--- config.mk ---
export PLATFORM = ihp-sg13g2
export DESIGN_NAME = adsr_envelope
export DESIGN_NICKNAME = d
export VERILOG_FILES = /design/src/rtl/adsr_envelope.sv
export SDC_FILE = /design/constraint.sdc
export NUM_CORES = 1
export LEC_CHECK = 0
export BUFFER_PORTS_ARGS = -buffer_cell sg13g2_buf_2
export CORE_MARGIN = 20
export CORE_UTILIZATION = 51
export DETAILED_ROUTE_END_ITERATION = 10
export PLACE_DENSITY = 0.77
export SLEW_MARGIN = 30
export SYNTH_ARGS = -nofsm -noshare
export SYNTH_HDL_FRONTEND = slang
export SYNTH_SLANG_ARGS = --single-unit
--- constraint.sdc ---
create_clock -name clk -period 9.1 [get_ports clk]
set_input_delay 1.82 -clock clk [delete_from_list [all_inputs] [get_ports clk]]
set_output_delay 1.82 -clock clk [all_outputs]
set_load 0.03 [all_outputs]
--- src/rtl/adsr_envelope.sv ---
// adsr_envelope: tick-driven ADSR envelope generator that scales an oscillator sample
module adsr_envelope #(
   parameter bit RETRIGGER_FROM_ZERO = 1'b0
) (
   input  logic        clk,
   input  logic        reset,
   input  logic        sample_tick,
   input  logic        gate,
   input  logic [15:0] sample_in,
   input  logic [15:0] attack_rate,
   input  logic [15:0] decay_rate,
   input  logic [15:0] sustain_level,
   input  logic [15:0] release_rate,
   output logic [15:0] sample_out,
   output logic        sample_valid,
   output logic [15:0] env_level,
   output logic [2:0]  env_state,
   output logic        active
);
   typedef enum logic [2:0] {IDLE = 3'd0, ATTACK = 3'd1, DECAY = 3'd2, SUSTAIN = 3'd3, RELEASE = 3'd4} state_t;
   state_t state, state_nxt;
   logic [15:0] level, level_nxt;
   logic [16:0] sum, diff_d, diff_r;
   logic [15:0] prod_hi, prod_unused;
   // The 32-bit signed product holds every possible result, so its top half equals bits [31:16] of the 33-bit form
   assign {prod_hi, prod_unused} = 32'($signed(sample_in)) * 32'($signed({1'b0, level}));
   assign env_level = level;
   assign env_state = state;
   assign active    = state != IDLE;
   // Next state and level for the coming tick; a gate change always wins over the level update
   always_comb begin
      state_nxt = state;
      level_nxt = level;
      sum       = {1'b0, level} + {1'b0, attack_rate};
      diff_d    = {1'b0, level} - {1'b0, decay_rate};
      diff_r    = {1'b0, level} - {1'b0, release_rate};
      case (state)
         IDLE: if (gate) begin
            state_nxt = ATTACK;
            level_nxt = RETRIGGER_FROM_ZERO ? 16'h0 : level;
         end
         ATTACK: if (!gate) state_nxt = RELEASE;
         else if (sum >= 17'h0FFFF || attack_rate == 16'h0) begin
            state_nxt = DECAY;
            level_nxt = 16'hFFFF;
         end else level_nxt = sum[15:0];
         DECAY: if (!gate) state_nxt = RELEASE;
         else if ($signed(diff_d) <= $signed({1'b0, sustain_level}) || decay_rate == 16'h0) begin
            state_nxt = SUSTAIN;
            level_nxt = sustain_level;
         end else level_nxt = diff_d[15:0];
         SUSTAIN: if (!gate) state_nxt = RELEASE;
         else level_nxt = sustain_level;
         RELEASE: if (gate) begin
            state_nxt = ATTACK;
            level_nxt = RETRIGGER_FROM_ZERO ? 16'h0 : level;
         end else if ($signed(diff_r) <= 17'sd0 || release_rate == 16'h0) begin
            state_nxt = IDLE;
            level_nxt = 16'h0;
         end else level_nxt = diff_r[15:0];
         default: begin
            state_nxt = IDLE;
            level_nxt = 16'h0;
         end
      endcase
   end
   // Registers advance only on ticks; sample_out uses the level from before this tick's update
   always_ff @(posedge clk) begin
      if (reset) begin
         state        <= IDLE;
         level        <= 16'h0;
         sample_out   <= 16'h0;
         sample_valid <= 1'b0;
      end else begin
         sample_valid <= sample_tick;
         if (sample_tick) begin
            state      <= state_nxt;
            level      <= level_nxt;
            sample_out <= prod_hi;
         end
      end
   end
endmodule

# Word-level counts from Yosys, hierarchy flattened
# Cells that the tools add are included.
dict set report classes {
  add_sub_neg 3
  multipliers 1
  magnitude_cmp 3
  eq_ne 13
  n_mux 17
  n_bitwise 1
  reduce_logical 10
}
# op count
set ops {}
lappend ops {{16-bit two-way mux} 7}
lappend ops {{16-bit one-hot mux with 5 select lines} 1}
lappend ops {{16-bit logical NOT} 3}
lappend ops {{16-bit by 16-bit subtractor with 17-bit output} 2}
lappend ops {{16-bit by 17-bit multiplier with 32-bit output} 1}
lappend ops {{3-bit two-way mux} 8}
lappend ops {{16-bit by 16-bit adder with 17-bit output} 1}
lappend ops {{17-bit by 16-bit >= comparator with 1-bit output, second input constant} 1}
lappend ops {{17-bit by 1-bit <= comparator with 1-bit output, second input constant} 1}
lappend ops {{17-bit <= comparator} 1}
lappend ops {{3-bit one-hot mux with 5 select lines} 1}
lappend ops {{2-bit != test, second input constant} 6}
lappend ops {{6-bit AND reduction} 2}
lappend ops {{3-bit != test, second input constant} 3}
lappend ops {{3-bit by 2-bit equality test with 1-bit output, second input constant} 2}
lappend ops {{3-bit by 1-bit equality test with 1-bit output, second input constant} 1}
lappend ops {{3-bit equality test, second input constant} 1}
lappend ops {{3-bit logical NOT} 1}
lappend ops {{1-bit logical OR} 3}
lappend ops {{3-bit nonzero test} 1}
lappend ops {{1-bit NOT} 1}
dict set report totals {
  regBits 36
  in_bits 84
  output_inout_bits 37
  elab_cells 52
}

# Longest topological paths before layout
# Gate-level depths: netlist of run 1.
dict set report logic_depth {
  depth_word 6
  depth_mapped 35
  mapped_depth_nobuf 25
}

# Worst setup path before layout of run 1
# Ideal clock, no wire load.
dict set report synth_path {
  path_kind {input to register}
  startpoint {input sample_in[8]}
  endpoint {register sample_out[14]}
  setup_ns 0.119
  t_arrival_ns 5.516
  t_required_ns 8.981
  setup_slack_ns 3.465
  path_stages 33
  n_path_buf 8
  cell_sequence {buf_4 > buf_8 > nand2_1 > xnor2_1 > xnor2_1 > o21ai_1 > buf_1 > or3_1 > buf_2 > a21o_1 > nand4_1 > nand4_1 > buf_4 > a21oi_2 > xor2_1 > xnor2_1 > mux2_1 > a21o_1 > a21o_2 > buf_8 > a21o_1 > a221oi_1 > buf_4 > o21ai_1 > a221oi_1 > a221oi_1 > a21o_2 > a21oi_2 > or2_1 > buf_4 > nand3b_1 > mux2_1 > a21o_1}
}
dict set report synth_via {
  elab_chain_len 1
}
# element line
set synth_lines {}
lappend synth_lines {{start, declared} 9} ;# input logic [15:0] sample_in,
lappend synth_lines {{16-bit by 17-bit multiplier with 32-bit output} 26} ;# assign {prod_hi, prod_unused} = 32'($signed(sample_in)) * 32'($signed({1'b0, level}));
lappend synth_lines {{end signal, assigned} 79} ;# sample_out <= prod_hi;
lappend synth_lines {{end, declared} 14} ;# output logic [15:0] sample_out,
# Every way passes these cells.
# A chain may end at the register's enable or synchronous reset.

# Worst setup path after layout of run 1
dict set report layout_path {
  startpoint {input sample_in[7]}
  endpoint {register sample_out[14]}
}
# The elaborated chain is that of the path after synthesis.

==> results of run 1 <==
-- critical path: cells and delay by family --
family	cells	cell delay [ps]
AO/OA/AOI/OAI	14	2470
XOR/XNOR	4	840
AND/OR/NAND/NOR	5	830
multiplexers	2	400
buffers and inverters	2	280
-- placed cells by master (no fill, tap or decap), types with 71 or more instances in the layout --
cell      count
a21oi_1     190
a22oi_1      71
and2_1       83
buf_1       163
buf_2       120
inv_1       111
nand2_1     448
nand2b_1     86
nor2_1      226
o21ai_1     272
xnor2_1     374
xor2_1      132
-- metal layers --
layer	vias up	part of all wire (%)
Metal1	9658	-
Metal2	8688	51
Metal3	1008	40
Metal4	18	9.1
Metal5	-	0.31
-- area by class of cell --
type	instances	share of cell area (%)
timing repair buffer	283	7.468
clock inverter	4	0.07157
inverter	107	1.915
tie	36	0.8589
clock buffer	9	0.6978
multi-input combinational	2450	83.19
sequential	36	5.797
-- power by group --
part	total [mW]	switching (mW)	internal, mW
Sequential	0.263	0.0125	0.250
Combinational	1.12	0.681	0.443
Clock	0.128	0.0524	0.0739
Total	1.51	0.746	0.767
-- stage by stage --
stage / cells / setup WS (ps) / area [um2] / power, mW
after floorplan: 2899 / 3465 / 30450 / 1.185
after global placement: 2912 / 2569 / 30190 / 1.335
after detailed placement: 2912 / 2407 / 30190 / 1.376
after CTS: 2925 / 2601 / 30420 / 1.509
after global routing: 2925 / 2192 / 30420 / 1.645
final: 2925 / 2532 / 30420 / 1.514
-- logic make-up (layout without fill, tap and decap cells) --
group / Yosys count / after routing
other: 1 / 36
multiplexers: 32 / 32
buffers and inverters: 377 / 403
XOR/XNOR: 506 / 506
flip-flops: 36 / 36
AND/OR/NAND/NOR: 1250 / 1250
AO/OA/AOI/OAI: 662 / 662
-- registers in the layout, indices dropped and copies added (netlist names) --
register,count
sample_out,16
sample_valid,1
env_state,3
env_level,16
-- final timing paths --
| check | from | end | slack, ps |
|---|---|---|---|
| worst min-delay path | sample_out[3] | sample_out[3] | 300 |
| worst min register to register | sample_out[3] | sample_out[3] | 300 |
| worst max-delay path | sample_in[7] | sample_out[14] | 2530 |
| worst max register to register | env_level[7] | sample_out[14] | 3780 |
==> run summary, run 1 <==
Status -> completed
Detailed Route Iter0 Violations -> 1,478
Worst-path fanout max -> 8
DRC errors left -> 0
Root Driver -> buf_8
Die width -> 283.3 um
Metal2 Track Usage GR -> 29.77%
Area grow syn2layout -> 0.7268%
CORE AREA -> 57,840 um2
Row count -> 63
I/O Pins -> 121
Max-fanout violation count -> 0
Worst stage delay on the critical path -> 400 ps
Worst hold stages -> 2
Simple logic cell fraction of the synthesized area -> 35.27%
Worst-Margin Slew -> 552.3 ps
Syn Inst Count -> 2,864
CTS H-tree depth -> 3
Metal4 Track Usage GR -> 0.8239%
Synth area leaders -> xnor2_1 (18%), nand2_1 (11%), o21ai_1 (8.2%)
Post-synthesis xor/xnor area fraction -> 24.32%
Gpl congestion -> 0.5388
Post-synth top area share -> 17.98%
Seq/Total Area, Yosys -> 5.840%
Initial antenna violation count -> 0
ANT cells -> 0
Fillers -> 3,624
Height of the chip -> 283.3 um
Cell taking the most area after synthesis -> xnor2_1
Critical Path Start Type -> primary input
Worst Hold Class -> register to register
Mapped Area -> 30,200 um2
Area of the multi-input gates -> 25,310 um2
Ratio of cells with drive above 1 in the final layout -> 5.026%
Leakage power -> 1811 nW
Final hold slack -> 301.2 ps
Synth top cells by count -> nand2_1 (448), xnor2_1 (374), o21ai_1 (272), nor2_1 (226), a21oi_1 (190)
Drt wl/cell -> 24.34 um
Max cap viols -> 0
Vias/cell -> 6.623
First-pass GRT wire length -> 112.0 mm
Max frequency -> 0.1523 GHz
Final hold viol count -> 0
Synthesis Warnings -> 1
Vias -> 19,370
Worst path required time -> 9170 ps
Yosys cell types -> 35
Largest net degree at the start of global routing -> 9
Wl on Metal2 -> 36.12 mm
Clk Latency, worst-skew pair -> 190 ps
Count of final setup violators -> 0
FF-to-FF path depth -> 27
Setup crit end kind -> register
Slew Limit Fails -> 0
Crit-path slowest cell -> nand4_1
Critical Path AT -> 6640 ps
Cts hold-fix bufs -> 0
DP Wirelength -> 61.26 mm
CTS buffer count -> 9
PwrDens -> 49.79 nW/um2
Max VDD drop -> 1.388 mV
Die ar. -> 80,280 um2
Number of global-route vias before repair -> 17,580
GRT Total Usage -> 11.29%
Most frequent CP cell -> a21o_1
Tap Cells -> 0
Final core occ -> 52.59%
Routed Antenna Nets -> 0
Critical path class -> primary input to register
Clock buffer depth -> 2
Syn Area/Cell -> 10.54 um2
Initial Util -> 52.21%
WL final -> 71.20 mm
Cts repair resizes -> 0
Metal3 WL -> 28.40 mm
Clock Skews -> 12.86 ps
Clock Pin Slew Worst Setup and Hold Paths -> 30 ps
Most Crowded Layer GR -> Metal2
Sink Count -> 36
Global route overflow -> 0
Crit share post-route -> 72.17%
#FFs+latches synth -> 36
Register area -> 1764 um2
Post-synthesis mux area share -> 1.923%
Setup Buffers After CTS -> 0
Count of buffers from port buffering -> 120
Top_reg_cell synth -> dfrbpq_1
RSZ-0062 raised after global routing -> no
TritonCTS clock tree -> done
Most common cell in the netlist -> nand2_1
Setup TNS -> 0 ps
Max_slew headroom -> 77.98%
Routed length on Metal4 -> 6.461 mm
Layout net count -> 3,007
Initial DRT Pass Iterations -> 5
Largest family of logic cells by synthesized area -> simple AND/OR/NAND/NOR gates
Tmin final -> 6568 ps
Grt Metal3 use -> 16.08%
Post-synthesis compound-gate area fraction -> 22.28%
(Power assumes the default switching activity.)
==> inputs of run 2 (changes only) <==
clock period = 6.41 ns   (was 9.1 ns; I/O delays follow)
==> run summary, run 2 (synthesis gave the netlist of run 1 again) <==
First-pass GRT wire length -> 112.5 mm (+0.44%)
I/O Pins -> 121 (unchanged)
Power consumption -> 2.149 mW (+42%)
Number of global-route vias before repair -> 17,620 (+0.19%)
Max_slew headroom -> 78.09% (+0.12 points)
Critical path class -> primary input to register
Clock Power Share -> 8.3% (about the same)
Most frequent cells in the layout -> nand2_1 (448), xnor2_1 (374), o21ai_1 (272), nor2_1 (226), a21oi_1 (190)
Tmin final -> 5895 ps
Worst Hold Class -> register to register
Final core occ -> 52.63% (about the same)
Height of the chip -> 283.3 um (unchanged)
Die ar. -> 80,280 um2 (unchanged)
Tap Cells -> 0 (unchanged)
Fillers -> 3,587 (-1.0%)
Setup Buffers After CTS -> 0 (unchanged)
Count of final setup violators -> 0 (unchanged)
Sink Count -> 36 (unchanged)
Setup TNS -> 0 ps (unchanged)
Critical Path AT -> 5960 ps (-680 ps)
Internal power contribution -> 1.089 mW (+42%)
CTS buffer count -> 9 (unchanged)
Drt wl/cell -> 24.39 um (+0.22%)
Critical path launch point -> sample_in[3]
Flop pwr share -> 17.3% (about the same)
Root Driver -> buf_8
Crit share post-route -> 91.97%
Area grow syn2layout -> 0.7871% (about the same)
Status -> completed
Vias/cell -> 6.667 (+0.66%)
Clock Skews -> 9.959 ps (-2.901 ps)
CORE AREA -> 57,840 um2 (unchanged)
Worst path required time -> 6470 ps (-2700 ps)
Reg2reg start -> env_level[3]
NetSw -> 1.058 mW (+42%)
Worst-path fanout max -> 7 (-1)
Clock Pin Slew Worst Setup and Hold Paths -> 30 ps (about the same)
Setup crit end kind -> register
ANT cells -> 0 (unchanged)
Gpl congestion -> 0.5477 (+1.7%)
Clock buffer depth -> 2 (unchanged)
Global route overflow -> 0 (unchanged)
Final hold viol count -> 0 (unchanged)
Largest net degree at the start of global routing -> 9 (unchanged)
Routed Antenna Nets -> 0 (unchanged)
Most frequent CP cell -> xnor2_1
Share of total power in combinational logic -> 74.4% (+0.2 points)
Leakage power -> 1817 nW (+0.35%)
Critical Path Start Type -> primary input
Switch share -> 49.24% (about the same)
Worst-Margin Slew -> 549.3 ps (-2.920 ps)
Max-fanout violation count -> 0 (unchanged)
Vias -> 19,510 (+0.73%)
DRC errors left -> 0 (unchanged)
PwrDens -> 70.61 nW/um2 (+42%)
Detailed Route Iter0 Violations -> 1,479 (+0.068%)
Row count -> 63 (unchanged)
Initial antenna violation count -> 0 (unchanged)
Initial DRT Pass Iterations -> 5 (unchanged)
Cts hold-fix bufs -> 0 (unchanged)
TritonCTS clock tree -> done
Layout net count -> 3,009 (+0.067%)
RSZ-0062 raised after global routing -> no
Clk Latency, worst-skew pair -> 180 ps (about the same)
WL final -> 71.40 mm (+0.29%)
Initial Util -> 52.21% (unchanged)
Count of buffers from port buffering -> 120 (unchanged)
Hold Crit Start -> sample_out[3]
Max frequency -> 0.1696 GHz
Commonest non-fill, non-tap cell in the layout -> nand2_1
Crit-path slowest cell -> nand4_1
CTS H-tree depth -> 3 (unchanged)
Worst stage delay on the critical path -> 370 ps (-30 ps)
Final hold slack -> 305.5 ps (+4.234 ps)
GRT Total Usage -> 11.36% (+0.067 points)
Ratio of cells with drive above 1 in the final layout -> 5.091% (+0.065 points)
Die width -> 283.3 um (unchanged)
Cts repair resizes -> 0 (unchanged)
Max cap viols -> 0 (unchanged)
Slew Limit Fails -> 0 (unchanged)
Max VDD drop -> 3.143 mV (+130%)
DP Wirelength -> 61.13 mm (-0.20%)
run 2: stage by stage:
| step | std cells | setup WS (ps) | instance area, um2 |
|---|---|---|---|
| after global routing | 2927 | 143.9 | 30440 |
| final | 2927 | 514.8 | 30440 |
| after detailed placement | 2914 | 373.1 | 30200 |
| after global placement | 2914 | 694.1 | 30200 |
| after CTS | 2927 | 554.9 | 30440 |
| after floorplan | 2899 | 1313 | 30450 |
run 2: layout make-up:
| class | instances | area, um2 | share of cell area (%) |
|---|---|---|---|
| Timing Repair Buffer | 285 | 2290 | 7.523 |
| Sequential cell | 36 | 1764 | 5.794 |
| Inverter | 107 | 582.4 | 1.913 |
| Clock buffer | 9 | 212.3 | 0.6974 |
| Tie cell | 36 | 261.3 | 0.8584 |
| Clock inverter | 4 | 21.77 | 0.07153 |
| Multi-Input combinational cell | 2450 | 25310 | 83.14 |
run 2: path summary, 6_finish.rpt:
path                    endpoint  slack (ps)  cells past startpoint
setup / recovery  sample_out[14]         510                     28
hold / removal     sample_out[3]         310                      2
setup reg to reg  sample_out[14]        1270                     27
hold reg to reg    sample_out[3]         310                      2
run 2: critical path: cells and delay by family:
family | cells | cell delay [ps]
buffers and inverters | 3 | 420
AND/OR/NAND/NOR | 6 | 1010
AO/OA/AOI/OAI | 11 | 1610
multiplexers | 2 | 360
XOR/XNOR | 6 | 1270
run 2: metal layers:
metal | routed length [um] | up-vias | GRT usage [%]
Metal1 | - | 9678 | -
Metal2 | 36300 | 8770 | 29.83
Metal3 | 28860 | 1044 | 16.52
Metal5 | 108 | - | 0
Metal4 | 6129 | 22 | 0.5831
run 2: power groups by stage:
stage                     Sequential, mW  Combinational [mW]  Clock (mW)
after floorplan                    0.401                1.28           0
after global placement             0.375                1.52           0
after detailed placement           0.376                1.58           0
after CTS                          0.373                1.58       0.182
after global routing               0.375                1.76       0.193
final                              0.373                1.60       0.177
